### config.mk
export PLATFORM = asap7
export DESIGN_NAME = alu_issue_ctrl
export DESIGN_NICKNAME = d
export VERILOG_FILES = /design/src/rtl/alu_pkg.sv /design/src/rtl/alu_req_fifo.sv /design/src/rtl/alu_issue_ctrl.sv
export SDC_FILE = /design/constraint.sdc
export NUM_CORES = 1
export LEC_CHECK = 0
export BUFFER_PORTS_ARGS = -buffer_cell BUFx2_ASAP7_75t_R
export CORE_ASPECT_RATIO = 1.25
export CORE_MARGIN = 2
export CORE_UTILIZATION = 60
export CORNER = TC
export CTS_CLUSTER_SIZE = 12
export DETAILED_ROUTE_END_ITERATION = 6
export PLACE_DENSITY = 0.83
export SYNTH_ARGS = -nofsm -noshare
export SYNTH_HDL_FRONTEND = slang
export SYNTH_SLANG_ARGS = --single-unit
### constraint.sdc
# times in ps, capacitances in fF
create_clock -name clk -period 420 [get_ports clk]
set_input_delay 63 -clock clk [delete_from_list [all_inputs] [get_ports clk]]
set_output_delay 63 -clock clk [all_outputs]
set_load 0.5 [all_outputs]
### src/rtl/alu_pkg.sv
// Shared definitions for the ALU issue controller: opcodes, IEEE-754 single field layout,
// issue FSM states and a result-class decoder.
package alu_pkg;

  localparam logic [2:0] OP_ADD = 3'b000;
  localparam logic [2:0] OP_SUB = 3'b001;
  localparam logic [2:0] OP_MUL = 3'b010;
  localparam logic [2:0] OP_DIV = 3'b011;

  localparam int SIGN_BIT = 31;
  localparam int EXP_MSB  = 30;
  localparam int EXP_LSB  = 23;
  localparam int FRAC_W   = 23;

  typedef enum logic [1:0] {
    ST_IDLE = 2'd0,
    ST_WAIT = 2'd1,
    ST_HOLD = 2'd2
  } state_t;

  // {nan, inf, zero, denormal}; sign is ignored so +/-0 both report zero
  function automatic logic [3:0] fp_flags(input logic [31:0] v);
    logic [EXP_MSB-EXP_LSB:0] e;
    logic [FRAC_W-1:0]        f;
    e = v[EXP_MSB:EXP_LSB];
    f = v[FRAC_W-1:0];
    fp_flags = {(&e) && (|f), (&e) && !(|f), !(|e) && !(|f), !(|e) && (|f)};
  endfunction

endpackage

### src/rtl/alu_req_fifo.sv
// Synchronous request FIFO; head is visible combinationally, one cycle push-to-pop.
// Pushes while full and pops while empty are ignored; caller gates push with !full.
module alu_req_fifo #(
  parameter int DEPTH = 4,
  parameter int DW    = 67
) (
  input  logic                     clk,
  input  logic                     rst,
  input  logic                     push,
  input  logic [DW-1:0]            push_dat,
  input  logic                     pop,
  output logic [DW-1:0]            pop_dat,
  output logic [$clog2(DEPTH):0]   count,
  output logic                     full,
  output logic                     empty
);

  localparam int AW = $clog2(DEPTH);
  localparam logic [AW:0]   CNT_ONE = (AW+1)'(1);
  localparam logic [AW-1:0] PTR_ONE = AW'(1);
  localparam logic [AW:0]   CNT_MAX = (AW+1)'(DEPTH);

  logic [DW-1:0] mem [DEPTH];
  logic [AW-1:0] wr_ptr;
  logic [AW-1:0] rd_ptr;
  logic          do_push;
  logic          do_pop;

  assign full    = (count == CNT_MAX);
  assign empty   = (count == '0);
  assign do_push = push && !full;
  assign do_pop  = pop && !empty;
  assign pop_dat = mem[rd_ptr];

  // DEPTH is a power of two, so the pointers wrap for free
  always_ff @(posedge clk) begin
    if (rst) begin
      wr_ptr <= '0;
      rd_ptr <= '0;
      count  <= '0;
    end else begin
      if (do_push) wr_ptr <= wr_ptr + PTR_ONE;
      if (do_pop)  rd_ptr <= rd_ptr + PTR_ONE;
      case ({do_push, do_pop})
        2'b10:   count <= count + CNT_ONE;
        2'b01:   count <= count - CNT_ONE;
        default: count <= count;
      endcase
    end
  end

  always_ff @(posedge clk) begin
    if (do_push) mem[wr_ptr] <= push_dat;
  end

endmodule

### src/rtl/alu_issue_ctrl.sv
// Issue stage for the fp alu: queues requests, holds operands ALU_LAT cycles, then presents O
// downstream; result held until out_ready. Optional result-class flags under ALU_ISSUE_FLAGS_EN.
module alu_issue_ctrl
  import alu_pkg::*;
#(
  parameter int DEPTH   = 4,
  parameter int ALU_LAT = 2,
  parameter int W       = 32
) (
  input  logic                   clk,
  input  logic                   rst,
  input  logic                   in_valid,
  output logic                   in_ready,
  input  logic [W-1:0]           in_a,
  input  logic [W-1:0]           in_b,
  input  logic [2:0]             in_op,
  output logic [W-1:0]           alu_a,
  output logic [W-1:0]           alu_b,
  output logic [2:0]             alu_op,
  input  logic [W-1:0]           alu_o,
  output logic                   out_valid,
  input  logic                   out_ready,
  output logic [W-1:0]           out_result,
  output logic [2:0]             out_op,
`ifdef ALU_ISSUE_FLAGS_EN
  output logic [3:0]             out_flags,
`endif
  output logic                   busy,
  output logic [$clog2(DEPTH):0] fifo_count
);

  localparam int CW = $clog2(ALU_LAT + 1);
  localparam logic [CW-1:0] LAT     = CW'(ALU_LAT);
  localparam logic [CW-1:0] CNT_ONE = CW'(1);

  typedef struct packed {
    logic [2:0]   op;
    logic [W-1:0] b;
    logic [W-1:0] a;
  } req_t;

  req_t          push_req;
  req_t          head_req;
  logic          fifo_full;
  logic          fifo_empty;
  logic          pop;
  logic          capture;
  state_t        state;
  state_t        state_n;
  logic [CW-1:0] cnt;

  assign push_req = '{op: in_op, b: in_b, a: in_a};
  assign in_ready = !fifo_full;
  assign busy     = !fifo_empty || (state != ST_IDLE);

  alu_req_fifo #(
    .DEPTH (DEPTH),
    .DW    ($bits(req_t))
  ) u_fifo (
    .clk      (clk),
    .rst      (rst),
    .push     (in_valid && in_ready),
    .push_dat (push_req),
    .pop      (pop),
    .pop_dat  (head_req),
    .count    (fifo_count),
    .full     (fifo_full),
    .empty    (fifo_empty)
  );

  always_comb begin
    state_n = state;
    pop     = 1'b0;
    capture = 1'b0;
    case (state)
      ST_IDLE: begin
        if (!fifo_empty) begin
          pop     = 1'b1;
          state_n = ST_WAIT;
        end
      end
      ST_WAIT: begin
        if (cnt == CNT_ONE) begin
          capture = 1'b1;
          state_n = ST_HOLD;
        end
      end
      ST_HOLD: begin
        // a waiting request issues on the same edge the result is taken
        if (out_ready) begin
          if (!fifo_empty) begin
            pop     = 1'b1;
            state_n = ST_WAIT;
          end else begin
            state_n = ST_IDLE;
          end
        end
      end
      default: state_n = ST_IDLE;
    endcase
  end

  always_ff @(posedge clk) begin
    if (rst) begin
      state      <= ST_IDLE;
      cnt        <= '0;
      alu_a      <= '0;
      alu_b      <= '0;
      alu_op     <= 3'b000;
      out_valid  <= 1'b0;
      out_result <= '0;
      out_op     <= 3'b000;
    end else begin
      state <= state_n;
      if (pop) begin
        alu_a  <= head_req.a;
        alu_b  <= head_req.b;
        alu_op <= head_req.op;
        cnt    <= LAT;
      end else if (state == ST_WAIT) begin
        cnt <= cnt - CNT_ONE;
      end
      if (capture) begin
        out_result <= alu_o;
        out_op     <= alu_op;
        out_valid  <= 1'b1;
      end else if (state == ST_HOLD && out_ready) begin
        out_valid <= 1'b0;
      end
    end
  end

`ifdef ALU_ISSUE_FLAGS_EN
  always_ff @(posedge clk) begin
    if (rst) begin
      out_flags <= 4'b0000;
    end else if (capture) begin
      out_flags <= fp_flags(alu_o[31:0]);
    end
  end
`endif

endmodule

After elaboration in Yosys (flattened, before gate mapping):

Memories as Yosys holds them, arrays and structs flattened. A register that Yosys moved wholly into a read port is not among the register bits.
Cells that the tools add are included.

* add/sub/neg operators: 5
* eq/ne operators: 9
* mux-type cells: 17
* reductions and logical operators: 15

Operators with widths (number)
* $mux W2: 5
* $mux W1: 9
* $reduce_bool A2 Y1: 4
* $eq A2 B1 Y1 const B: 3
* $ne A2 B2 Y1 const B: 3
* $pmux W2 S3: 1
* $pmux W3 S2: 1
* $add A2 B1 Y2 const B: 2
* $eq A2 B2 Y1 const B: 2
* $logic_and A1 B1 Y1: 4
* $add A3 B1 Y3 const B: 1
* $eq A3 B3 Y1 const B: 1
* $logic_not A3 Y1: 1
* $reduce_and A3 Y1: 1
* $sub A3 B1 Y3 const B: 1
* $logic_not A1 Y1: 2
* $logic_not A2 Y1: 1
* $pmux W1 S2: 1
* $reduce_or A2 Y1: 1
* $sub A2 B1 Y2 const B: 1
* $logic_or A1 B1 Y1: 1

* flip-flop bits (word level): 47
* RAM bits: 268
* word-level logic and storage cells: 56
* memories kept: 1

Memory list
* u_fifo.mem: words 4, width 67, rd ports 1, clocked after Yosys merged registers in 1, write ports 1, RTL line alu_req_fifo.sv:23 `logic [DW-1:0] mem [DEPTH];`

Depth between registers and ports, before layout:

Gate-level depths: netlist of the first run.

* word-level depth: 7
* mapped depth: 8
* mapped depth without buffers: 4

By module:

From an unflattened synthesis of the first run, not the netlist that was laid out.

* cells, all modules: 1945
* area, all modules: 247.175 um^2

By module, submodules not included
* alu_req_fifo: instances 1, cells an instance 1443, area each 180.559 um^2, seq. area each 80.773 um^2
* alu_issue_ctrl: instances 1, cells an instance 502, area each 66.616 um^2, seq. area each 31.201 um^2

Worst setup path before layout of the first run:

No wires, ideal clock.

* path type: register to register
* start: register u_fifo.count[0]
* end: memory u_fifo.mem[3][36]
* setup time: 17.4 ps
* arrival: 239.1 ps
* data required time: 402.6 ps
* slack: 163.4 ps
* cell stages (with the launch flop): 9
* clock period less this slack: 256.6 ps
* cell sequence: DFFHQNx1 BUFx6f NAND2x1 OA211x2 BUFx6f AND2x2 BUFx3 BUFx3 OA21x2

* longest elaborated chain between the ends: 6

Ends and longest elaborated chain
* start, declared: RTL line alu_req_fifo.sv:13 `output logic [$clog2(DEPTH):0] count,`
* start signal, assigned: RTL line alu_req_fifo.sv:45 `2'b10: count <= count + CNT_ONE;`
* start signal, assigned: RTL line alu_req_fifo.sv:46 `2'b01: count <= count - CNT_ONE;`
* start signal, assigned: RTL line alu_req_fifo.sv:47 `default: count <= count;`
* $eq A3 B3 Y1 (*): RTL line alu_req_fifo.sv:29 `assign full = (count == CNT_MAX);`
* $logic_not A1 Y1 (*): RTL line alu_req_fifo.sv:31, alu_issue_ctrl.sv:53
* $logic_and A1 B1 Y1: RTL line alu_issue_ctrl.sv:62 `.push (in_valid && in_ready),`
* $logic_and A1 B1 Y1 (*): RTL line alu_req_fifo.sv:31 `assign do_push = push && !full;`
* $mux W1 (*): RTL line alu_req_fifo.sv:53 `if (do_push) mem[wr_ptr] <= push_dat;`
* $mux W1 (implied by the code) (*): RTL line alu_req_fifo.sv:53
* end, declared: RTL line alu_req_fifo.sv:23

Every way passes the cells marked *; elsewhere a longest branch is shown, timed or not.

==> flow_summary.json, run 1 <==
{
  "violations": "max-slew violations",
  "nFillCells": 2033,
  "grt_usage": 0.1076,
  "crit_path_start_kind": "register",
  "wl_mm": 5.374,
  "crit_type": "reg -> reg",
  "drcViolationCount": 0,
  "dr_total_vias": 17650,
  "worstSkewPairLatency_ps": 91,
  "worst_pin_slew_ps": 382.9,
  "grt_max_degree": 142,
  "numCtsBuffers": 37,
  "die_area_um2": 582.5,
  "rsz0062_at_grt": "false",
  "total_power_mw": 3.687,
  "netlist.area_leader.share": 0.4589,
  "final_cells": 2246,
  "hold_viol": 0,
  "cp_max_fo": 141,
  "clockBufferDepth": 3,
  "crit_chain": "BUFx6f > OA211x2 > OR3x1 > OA211x2",
  "ys_ff_latch": 382,
  "routabilityCongestion": 0.5458,
  "ant_nets": 0,
  "grt_pass1_wl_mm": 8.336,
  "final.period_utilization": 0.8488,
  "slowest_stage": "OA211x2",
  "hp-class": "in -> reg",
  "status": "finished with violations",
  "ir_drop_mv": 4.776,
  "postCtsSetupBuffers": 0,
  "syn-num-nets": 1994,
  "path_clk_slew_ps": 12,
  "tritoncts": "built",
  "fp.dieW_um": 21.99,
  "fin_skew_ps": 9.329,
  "critPathCaptureType": "register",
  "grt_pass1_vias": 15930,
  "synthDistinctLibCells": 26,
  "setup_viol_count_final": 0,
  "dp_cells": 2119,
  "slowest_delay_ps": 91,
  "rows": 82,
  "cpMostUsedCell": "OA211x2",
  "critPathTopFamily": "compound AO/OA/AOI/OAI gates",
  "syn_area_um2": 242.8,
  "report.final.slew_viol_count": 51,
  "drv_cap": 0,
  "final_nets": 2163,
  "hpwl_mm": 3.186,
  "dr.pass1.iters": 4,
  "ys_warn_count": 1,
  "cts.sinks": 382,
  "start_util": 0.6116,
  "drtIter0Drc": 578,
  "fin_area_um2": 270.3,
  "area_delta_synth_final_pct": 11.36,
  "syn_area_per_cell_um2": 0.1284,
  "slew_headroom": -0.1966,
  "drive_gt1_frac": 0.3429,
  "core_area_um2": 396.9,
  "clock-root-buffer": "BUFx8",
  "powerDensity_mw_per_mm2": 13640,
  "synth_area_leaders": "DFFHQNx1, OA211x2, AO21x1, NAND2x1, OR3x1",
  "p_leak_nw": 238.1,
  "tns_ps": 0,
  "io_pins": 211,
  "placed_area_um2": 252.0,
  "utilization": 0.6811,
  "viasPerCell": 7.858,
  "syn_inst": 1891,
  "diodes": 0,
  "yosys.area.top_type": "DFFHQNx1",
  "fmax_ghz": 2.805,
  "arrival_ps": 436,
  "numPortBuffers": 210,
  "grt_overflow": 0,
  "cts_max_level": 2,
  "post_drt_wl_per_cell_um": 2.393,
  "cp.buffers_inverters": 1,
  "die_h_um": 26.49,
  "yosysSeqAreaShare": 0.4589,
  "min_period_ps": 356.5,
  "required_ps": 499
}
power breakdown:
part	switching [mW]	internal, mW
logic	0.439	0.490
registers	0.136	1.56
clock network	0.414	0.643
total	0.989	2.70
stage by stage:
stage                     hold WS [ps]  worst slack, ps
after global routing            0.3063            70.58
after detailed placement         64.66            95.66
after floorplan                  57.71            163.4
after global placement           64.55            99.02
final                            3.020            63.49
after CTS                       0.2942            79.02
area by class of cell:
class | count | area, µm² | share of cell area
Sequential cell | 382 | 111.5 | 0.4124
Multi-Input combinational cell | 1064 | 105.3 | 0.3895
Timing Repair Buffer | 301 | 23.24 | 0.08597
Clock buffer | 60 | 13.36 | 0.04940
Inverter | 274 | 12.04 | 0.04455
Tap cell | 164 | 4.782 | 0.01769
Clock inverter | 1 | 0.1458 | 0.0005393
cell usage after synthesis:
master,count
DFFHQNx1,382
INVx1,273
OA211x2,241
AO21x1,196
NAND2x1,176
OR3x1,151
BUFx2,135
AOI21x1,113
OA21x2,94
AND3x1,74
BUFx3,15
BUFx4f,8
BUFx6f,8
AND2x2,5
BUFx4,3
OR4x1,3
BUFx12f,2
NOR2x1,2
OAI21x1,2
XNOR2x2,2
AND2x4,1
AND3x2,1
AO211x2,1
AO22x1,1
INVx2,1
OR2x2,1
cell families (layout without fill, tap and decap cells):
kind of cell	count (synthesis)	count (layout)	synth area share
buffers and inverters	445	636	0.1074
and+or+nand+nor	414	414	0.1497
DFF	382	382	0.4589
AOI/OAI and AO/OA	648	648	0.2827
xor gates and xnor gates	2	2	0.001321
per-layer routing:
metal / vias up / routed length, µm / GRT usage
M2: 9572 / 1997 / 0.2540
M6: 0 / 0 / 0
M5: 0 / 161 / 0.02337
M3: 1241 / 2522 / 0.2161
M7: - / 0 / 0
M4: 127 / 693 / 0.02989
M1: 6709 / - / -
flip-flops by register name, indices dropped and copies added, names as in the netlist:
signal / count
alu_a: 32
alu_b: 32
alu_op: 3
cnt: 2
out_op: 3
out_result: 32
out_valid: 1
state: 2
u_fifo.count: 3
u_fifo.mem: 268
u_fifo.rd_ptr: 2
u_fifo.wr_ptr: 2
placed cells by master (no fill, tap or decap), types with 5 or more instances in the layout:
cell type,synthesis,layout
OR3x1,151,151
AND3x1,74,74
AND2x2,5,5
NAND2x1,176,176
BUFx3,15,10
BUFx2,135,296
OA211x2,241,241
INVx1,273,271
OA21x2,94,94
AOI21x1,113,113
BUFx6f,8,14
AO21x1,196,196
DFFHQNx1,382,379
BUFx8,0,5
BUFx16f,0,34
final timing paths:
kind                                               startpoint  depth (start not counted)                           to  slack [ps]
worst min-delay path                                 in_a[23]                          2  u_fifo.mem[0][23]$_DFFE_PP_           3
worst max-delay path            u_fifo.rd_ptr[0]$_SDFFE_PP0P_                          4       alu_a[19]$_SDFFE_PP0P_          63
worst max register to register  u_fifo.rd_ptr[0]$_SDFFE_PP0P_                          4       alu_a[19]$_SDFFE_PP0P_          63
worst min register to register    u_fifo.mem[2][57]$_DFFE_PP_                          2  u_fifo.mem[2][57]$_DFFE_PP_          65
repair_timing:
| item | CTS | global route |
|---|---|---|
| hold buffers | 65 | 1 |
| endpoints found under the hold margin | 115 | 2 |
| gates resized for setup | 0 | 0 |
Note: power is estimated with default switching activity, not from simulation.
==> run 2, diff against run 1 <==
--- a/config.mk
+++ b/config.mk
@@ -8,11 +8,11 @@
 export BUFFER_PORTS_ARGS = -buffer_cell BUFx2_ASAP7_75t_R
 export CORE_ASPECT_RATIO = 1.25
 export CORE_MARGIN = 2
-export CORE_UTILIZATION = 60
+export CORE_UTILIZATION = 59
 export CORNER = TC
 export CTS_CLUSTER_SIZE = 12
 export DETAILED_ROUTE_END_ITERATION = 6
-export PLACE_DENSITY = 0.83
+export PLACE_DENSITY = 0.82
 export SYNTH_ARGS = -nofsm -noshare
 export SYNTH_HDL_FRONTEND = slang
 export SYNTH_SLANG_ARGS = --single-unit
==> constraint.sdc (replaced) <==
# times in ps, capacitances in fF
create_clock -name clk -period 360 [get_ports clk]
set_input_delay 54 -clock clk [delete_from_list [all_inputs] [get_ports clk]]
set_output_delay 54 -clock clk [all_outputs]
set_load 0.5 [all_outputs]
==> flow_summary.json, run 2 (synthesis gave the netlist of run 1 again) <==
{
  "hp-class": "in -> reg",
  "holdCritStartpoint": "in_b[11]",
  "placed_area_um2": 253.4,
  "cp_max_fo": 113,
  "grt_overflow": 0,
  "numPortBuffers": 210,
  "arrival_ps": 427,
  "crit_type": "reg -> reg",
  "largest_reg_flops": 268,
  "final_cell_mix": "DFFHQNx1, BUFx2, INVx1",
  "routabilityCongestion": 0.5468,
  "area_delta_synth_final_pct": 12.85,
  "final_nets": 2209,
  "worstSkewPairLatency_ps": 90,
  "drcViolationCount": 0,
  "required_ps": 438,
  "viasPerCell": 7.817,
  "diodes": 0,
  "regToRegSetupSlack_ps": 11,
  "final.period_utilization": 0.9698,
  "report.final.slew_viol_count": 0,
  "cts.sinks": 382,
  "dp_cells": 2130,
  "core_area_um2": 405.4,
  "fmax_ghz": 2.864,
  "fin_area_um2": 274.0,
  "min_period_ps": 349.1,
  "rows": 83,
  "clkPwrFrac": 0.282,
  "max_flop_register": "u_fifo.mem",
  "drive_gt1_frac": 0.3553,
  "p_sw_mw": 1.153,
  "wl_mm": 5.474,
  "start_util": 0.5988,
  "crit_path_start_kind": "register",
  "drtIter0Drc": 420,
  "powerDensity_mw_per_mm2": 15680,
  "p_seq_frac": 0.461,
  "critPathCaptureType": "register",
  "seqCellArea_um2": 111.5,
  "cp-startpoint": "u_fifo.rd_ptr[0]$_SDFFE_PP0P_",
  "die_area_um2": 590.7,
  "fin_skew_ps": 8.468,
  "rsz0062_at_grt": "false",
  "clock-root-buffer": "BUFx8",
  "numCtsBuffers": 37,
  "reg2reg_depth": 4,
  "r2r-start": "u_fifo.rd_ptr[0]$_SDFFE_PP0P_",
  "io_pins": 211,
  "die_h_um": 26.68,
  "cts_max_level": 2,
  "hpwl_mm": 3.277,
  "setup_viol_count_final": 0,
  "tritoncts": "built",
  "r2r-end": "alu_a[7]$_SDFFE_PP0P_",
  "ant_nets": 0,
  "grt_usage": 0.1075,
  "swShare": 0.2685,
  "fp.dieW_um": 22.14,
  "dr.pass1.iters": 4,
  "slew_headroom": 0.2599,
  "dr_total_vias": 17890,
  "final_common_cell": "DFFHQNx1",
  "hold_slack_ps": 7.074,
  "post_drt_wl_per_cell_um": 2.392,
  "worst_pin_slew_ps": 236.8,
  "final_cells": 2288,
  "p_comb_frac": 0.257,
  "tns_ps": 0,
  "p_int_mw": 3.141,
  "multi_input_area_um2": 105.3,
  "whs_endpoint": "u_fifo.mem[1][43]$_DFFE_PP_",
  "grt_max_degree": 197,
  "cts_repair_resize_count": 0,
  "postCtsSetupBuffers": 0,
  "min_path_cells": 3,
  "grt_pass1_wl_mm": 8.364,
  "p_leak_nw": 243.0,
  "status": "complete, no violations",
  "nFillCells": 1993,
  "drv_cap": 0,
  "path_clk_slew_ps": 13,
  "ctsHoldBuffers": 103,
  "clockBufferDepth": 3,
  "hold_viol": 0,
  "grt_pass1_vias": 15800,
  "ir_drop_mv": 6.120
}
[run 2: changes by cell type in the layout (fill, tap and decap cells not counted)]
cell	previous run	this run
BUFx24	0	1
BUFx3	10	16
BUFx10	1	2
BUFx2	296	327
BUFx6f	14	15
[run 2: worst max-delay path by stage]
stage	cells past startpoint	slack, ps	to
after floorplan	8	103	u_fifo.mem[3][36]$_DFFE_PP_
after global placement	5	57	alu_a[15]$_SDFFE_PP0P_
after detailed placement	5	55	alu_a[6]$_SDFFE_PP0P_
after CTS	4	35	busy
after global routing	4	27	busy
final	4	11	alu_a[7]$_SDFFE_PP0P_
[run 2: layout make-up]
type | instances | share of cell area
Clock buffer | 54 | 0.04715
Clock inverter | 1 | 0.0005322
Inverter | 274 | 0.04396
Multi-Input combinational cell | 1064 | 0.3843
Sequential cell | 382 | 0.4069
Tap cell | 166 | 0.01767
Timing Repair Buffer | 347 | 0.09947
[run 2: per-stage QoR]
stage / worst slack [ps] / utilization / power [mW]
detailed placement: 55.13 / 0.6250 / 3.085
CTS: 35.33 / 0.6758 / 4.296
global placement: 57.23 / 0.6250 / 3.063
finish: 10.86 / 0.6758 / 4.295
global route: 27.12 / 0.6758 / 4.409
floorplan: 103.4 / - / 2.911
[run 2: critical path, stage by stage, from the launching register on]
cell and delay (ps):
DFFHQNx3 72, BUFx10 39, OA211x2 91, OR3x1 33, OA211x2 36
[run 2: routing by layer]
| layer | wire [µm] | global-route usage | share of wire |
|---|---|---|---|
| M6 | 0 | 0 | 0 |
| M7 | 0 | 0 | 0 |
| M3 | 2617 | 0.2179 | 0.48 |
| M5 | 179 | 0.02454 | 0.033 |
| M2 | 1940 | 0.2518 | 0.35 |
| M4 | 736 | 0.02869 | 0.13 |
[run 2: power groups by stage]
| stage | Clock [mW] | Sequential (mW) | Combinational, mW |
|---|---|---|---|
| floorplan | 0 | 2.00 | 0.915 |
| global placement | 0 | 2.01 | 1.05 |
| detailed placement | 0 | 2.01 | 1.07 |
| CTS | 1.22 | 1.98 | 1.10 |
| global route | 1.26 | 2.00 | 1.16 |
| finish | 1.21 | 1.98 | 1.10 |
==> run 3, diff against run 2 <==
--- a/config.mk
+++ b/config.mk
@@ -6,7 +6,6 @@
 export NUM_CORES = 1
 export LEC_CHECK = 0
 export BUFFER_PORTS_ARGS = -buffer_cell BUFx2_ASAP7_75t_R
-export CORE_ASPECT_RATIO = 1.25
 export CORE_MARGIN = 2
 export CORE_UTILIZATION = 59
 export CORNER = TC
==> flow_summary.json, run 3 (synthesis gave the netlist of run 1 again) <==
{
  "drtIter0Drc": 615,
  "final_common_cell": "BUFx2",
  "final.setup.worst_slack_ps": 15.77,
  "numCtsBuffers": 45,
  "largest_reg_flops": 268,
  "die_area_um2": 589.7,
  "min_period_ps": 344.2,
  "grt_max_degree": 118,
  "viasPerCell": 7.646,
  "wl_mm": 5.861,
  "routabilityCongestion": 0.5491,
  "ir_drop_mv": 4.299,
  "fin_area_um2": 285.0,
  "final.period_utilization": 0.9562,
  "start_util": 0.6016,
  "crit_type": "reg -> reg",
  "report.final.slew_viol_count": 0,
  "tritoncts": "built",
  "worst_pin_slew_ps": 248.8,
  "hold_viol": 0,
  "drv_cap": 0,
  "powerDensity_mw_per_mm2": 14670,
  "area_delta_synth_final_pct": 17.41,
  "grt_pass1_vias": 16820,
  "hpwl_mm": 3.390,
  "required_ps": 453,
  "drcViolationCount": 0,
  "io_pins": 211,
  "crit_path_start_kind": "register",
  "nFillCells": 1979,
  "final_cell_mix": "BUFx2, DFFHQNx1, INVx1",
  "total_power_mw": 4.180,
  "fin_skew_ps": 7.731,
  "core_area_um2": 403.5,
  "dr.pass1.iters": 4,
  "max_flop_register": "u_fifo.mem",
  "tns_ps": 0,
  "ant_nets": 0,
  "cts_max_level": 2,
  "clockBufferDepth": 3,
  "clock-root-buffer": "BUFx4",
  "cp_max_fo": 43,
  "final_nets": 2375,
  "placed_area_um2": 253.2,
  "drive_gt1_frac": 0.4084,
  "grt_usage": 0.1159,
  "p_leak_nw": 252.8,
  "rsz0062_at_grt": "false",
  "die_h_um": 24.28,
  "cts.sinks": 382,
  "worstSkewPairLatency_ps": 105,
  "pre_cts_ws_ps": 35.75,
  "hp-class": "in -> reg",
  "fmax_ghz": 2.905,
  "dr_total_vias": 18790,
  "diodes": 0,
  "grt_pass1_wl_mm": 8.996,
  "setup_viol_count_final": 0,
  "grt_overflow": 0,
  "postCtsSetupBuffers": 0,
  "slew_headroom": 0.2226,
  "post_drt_wl_per_cell_um": 2.385,
  "critPathCaptureType": "register",
  "arrival_ps": 437,
  "status": "complete, no violations",
  "fp.dieW_um": 24.28,
  "path_clk_slew_ps": 16,
  "numPortBuffers": 210,
  "rows": 74
}
==> run 3: cell count changes in the layout (fill, tap and decap cells not counted), sizes merged <==
cell | previous run | this run
BUF | 401 | 588
==> run 3: worst max-delay path, cell delays in order (launching register included) <==
cell and delay, ps:
DFFHQNx3 99, INVx2 80, OA211x2 72, OR3x1 30
OA211x2 35
==> run 3: area by class of cell <==
class / instances / area (µm²) / share of cell area
Clock buffer: 83 / 12.15 / 0.04261
Clock inverter: 1 / 0.07290 / 0.0002558
Inverter: 274 / 12.06 / 0.04231
Multi-Input combinational cell: 1064 / 105.3 / 0.3694
Sequential cell: 382 / 111.5 / 0.3912
Tap cell: 148 / 4.316 / 0.01514
Timing Repair Buffer: 505 / 39.64 / 0.1391
==> run 3: final timing paths <==
check | from | end | slack (ps) | cells after the start
worst max-delay path | u_fifo.rd_ptr[0]$_SDFFE_PP0P_ | alu_b[15]$_SDFFE_PP0P_ | 16 | 4
worst min-delay path | in_a[18] | u_fifo.mem[2][18]$_DFFE_PP_ | 6 | 4
worst max register to register | u_fifo.rd_ptr[0]$_SDFFE_PP0P_ | alu_b[15]$_SDFFE_PP0P_ | 16 | 4
worst min register to register | u_fifo.mem[2][50]$_DFFE_PP_ | u_fifo.mem[2][50]$_DFFE_PP_ | 65 | 2
==> run 3: through the flow <==
step	utilization	hold WS, ps	instances
final	0.7063	5.504	2457
after detailed placement	0.6274	64.54	2114
after CTS	0.6967	0.01316	2414
after global placement	0.6274	64.51	2114
after global routing	0.7063	-0.1016	2457
after floorplan	-	48.71	1891
==> run 3: per-layer routing <==
metal  GRT usage  wire [µm]  vias to the layer above
M3        0.2412       2866                     1431
M4       0.03746        811                      178
M7             0          0                        -
M2        0.2601       2010                    10030
M6             0          0                        0
M5       0.02316        173                        0
M1             -          -                     7148
==> run 3: power by group <==
part	leakage [nW]	internal [mW]	total, mW	switching (mW)
registers	87.3	1.81	1.98	0.160
logic	149	0.605	1.13	0.526
clock network	16.0	0.620	1.07	0.454
total	253	3.04	4.18	1.14
==> run 3: timing repair <==
action                     CTS  global route
hold endpoints to repair   305            41
resized for setup            0             1
setup endpoints to repair    0             1
hold buffers               216            41
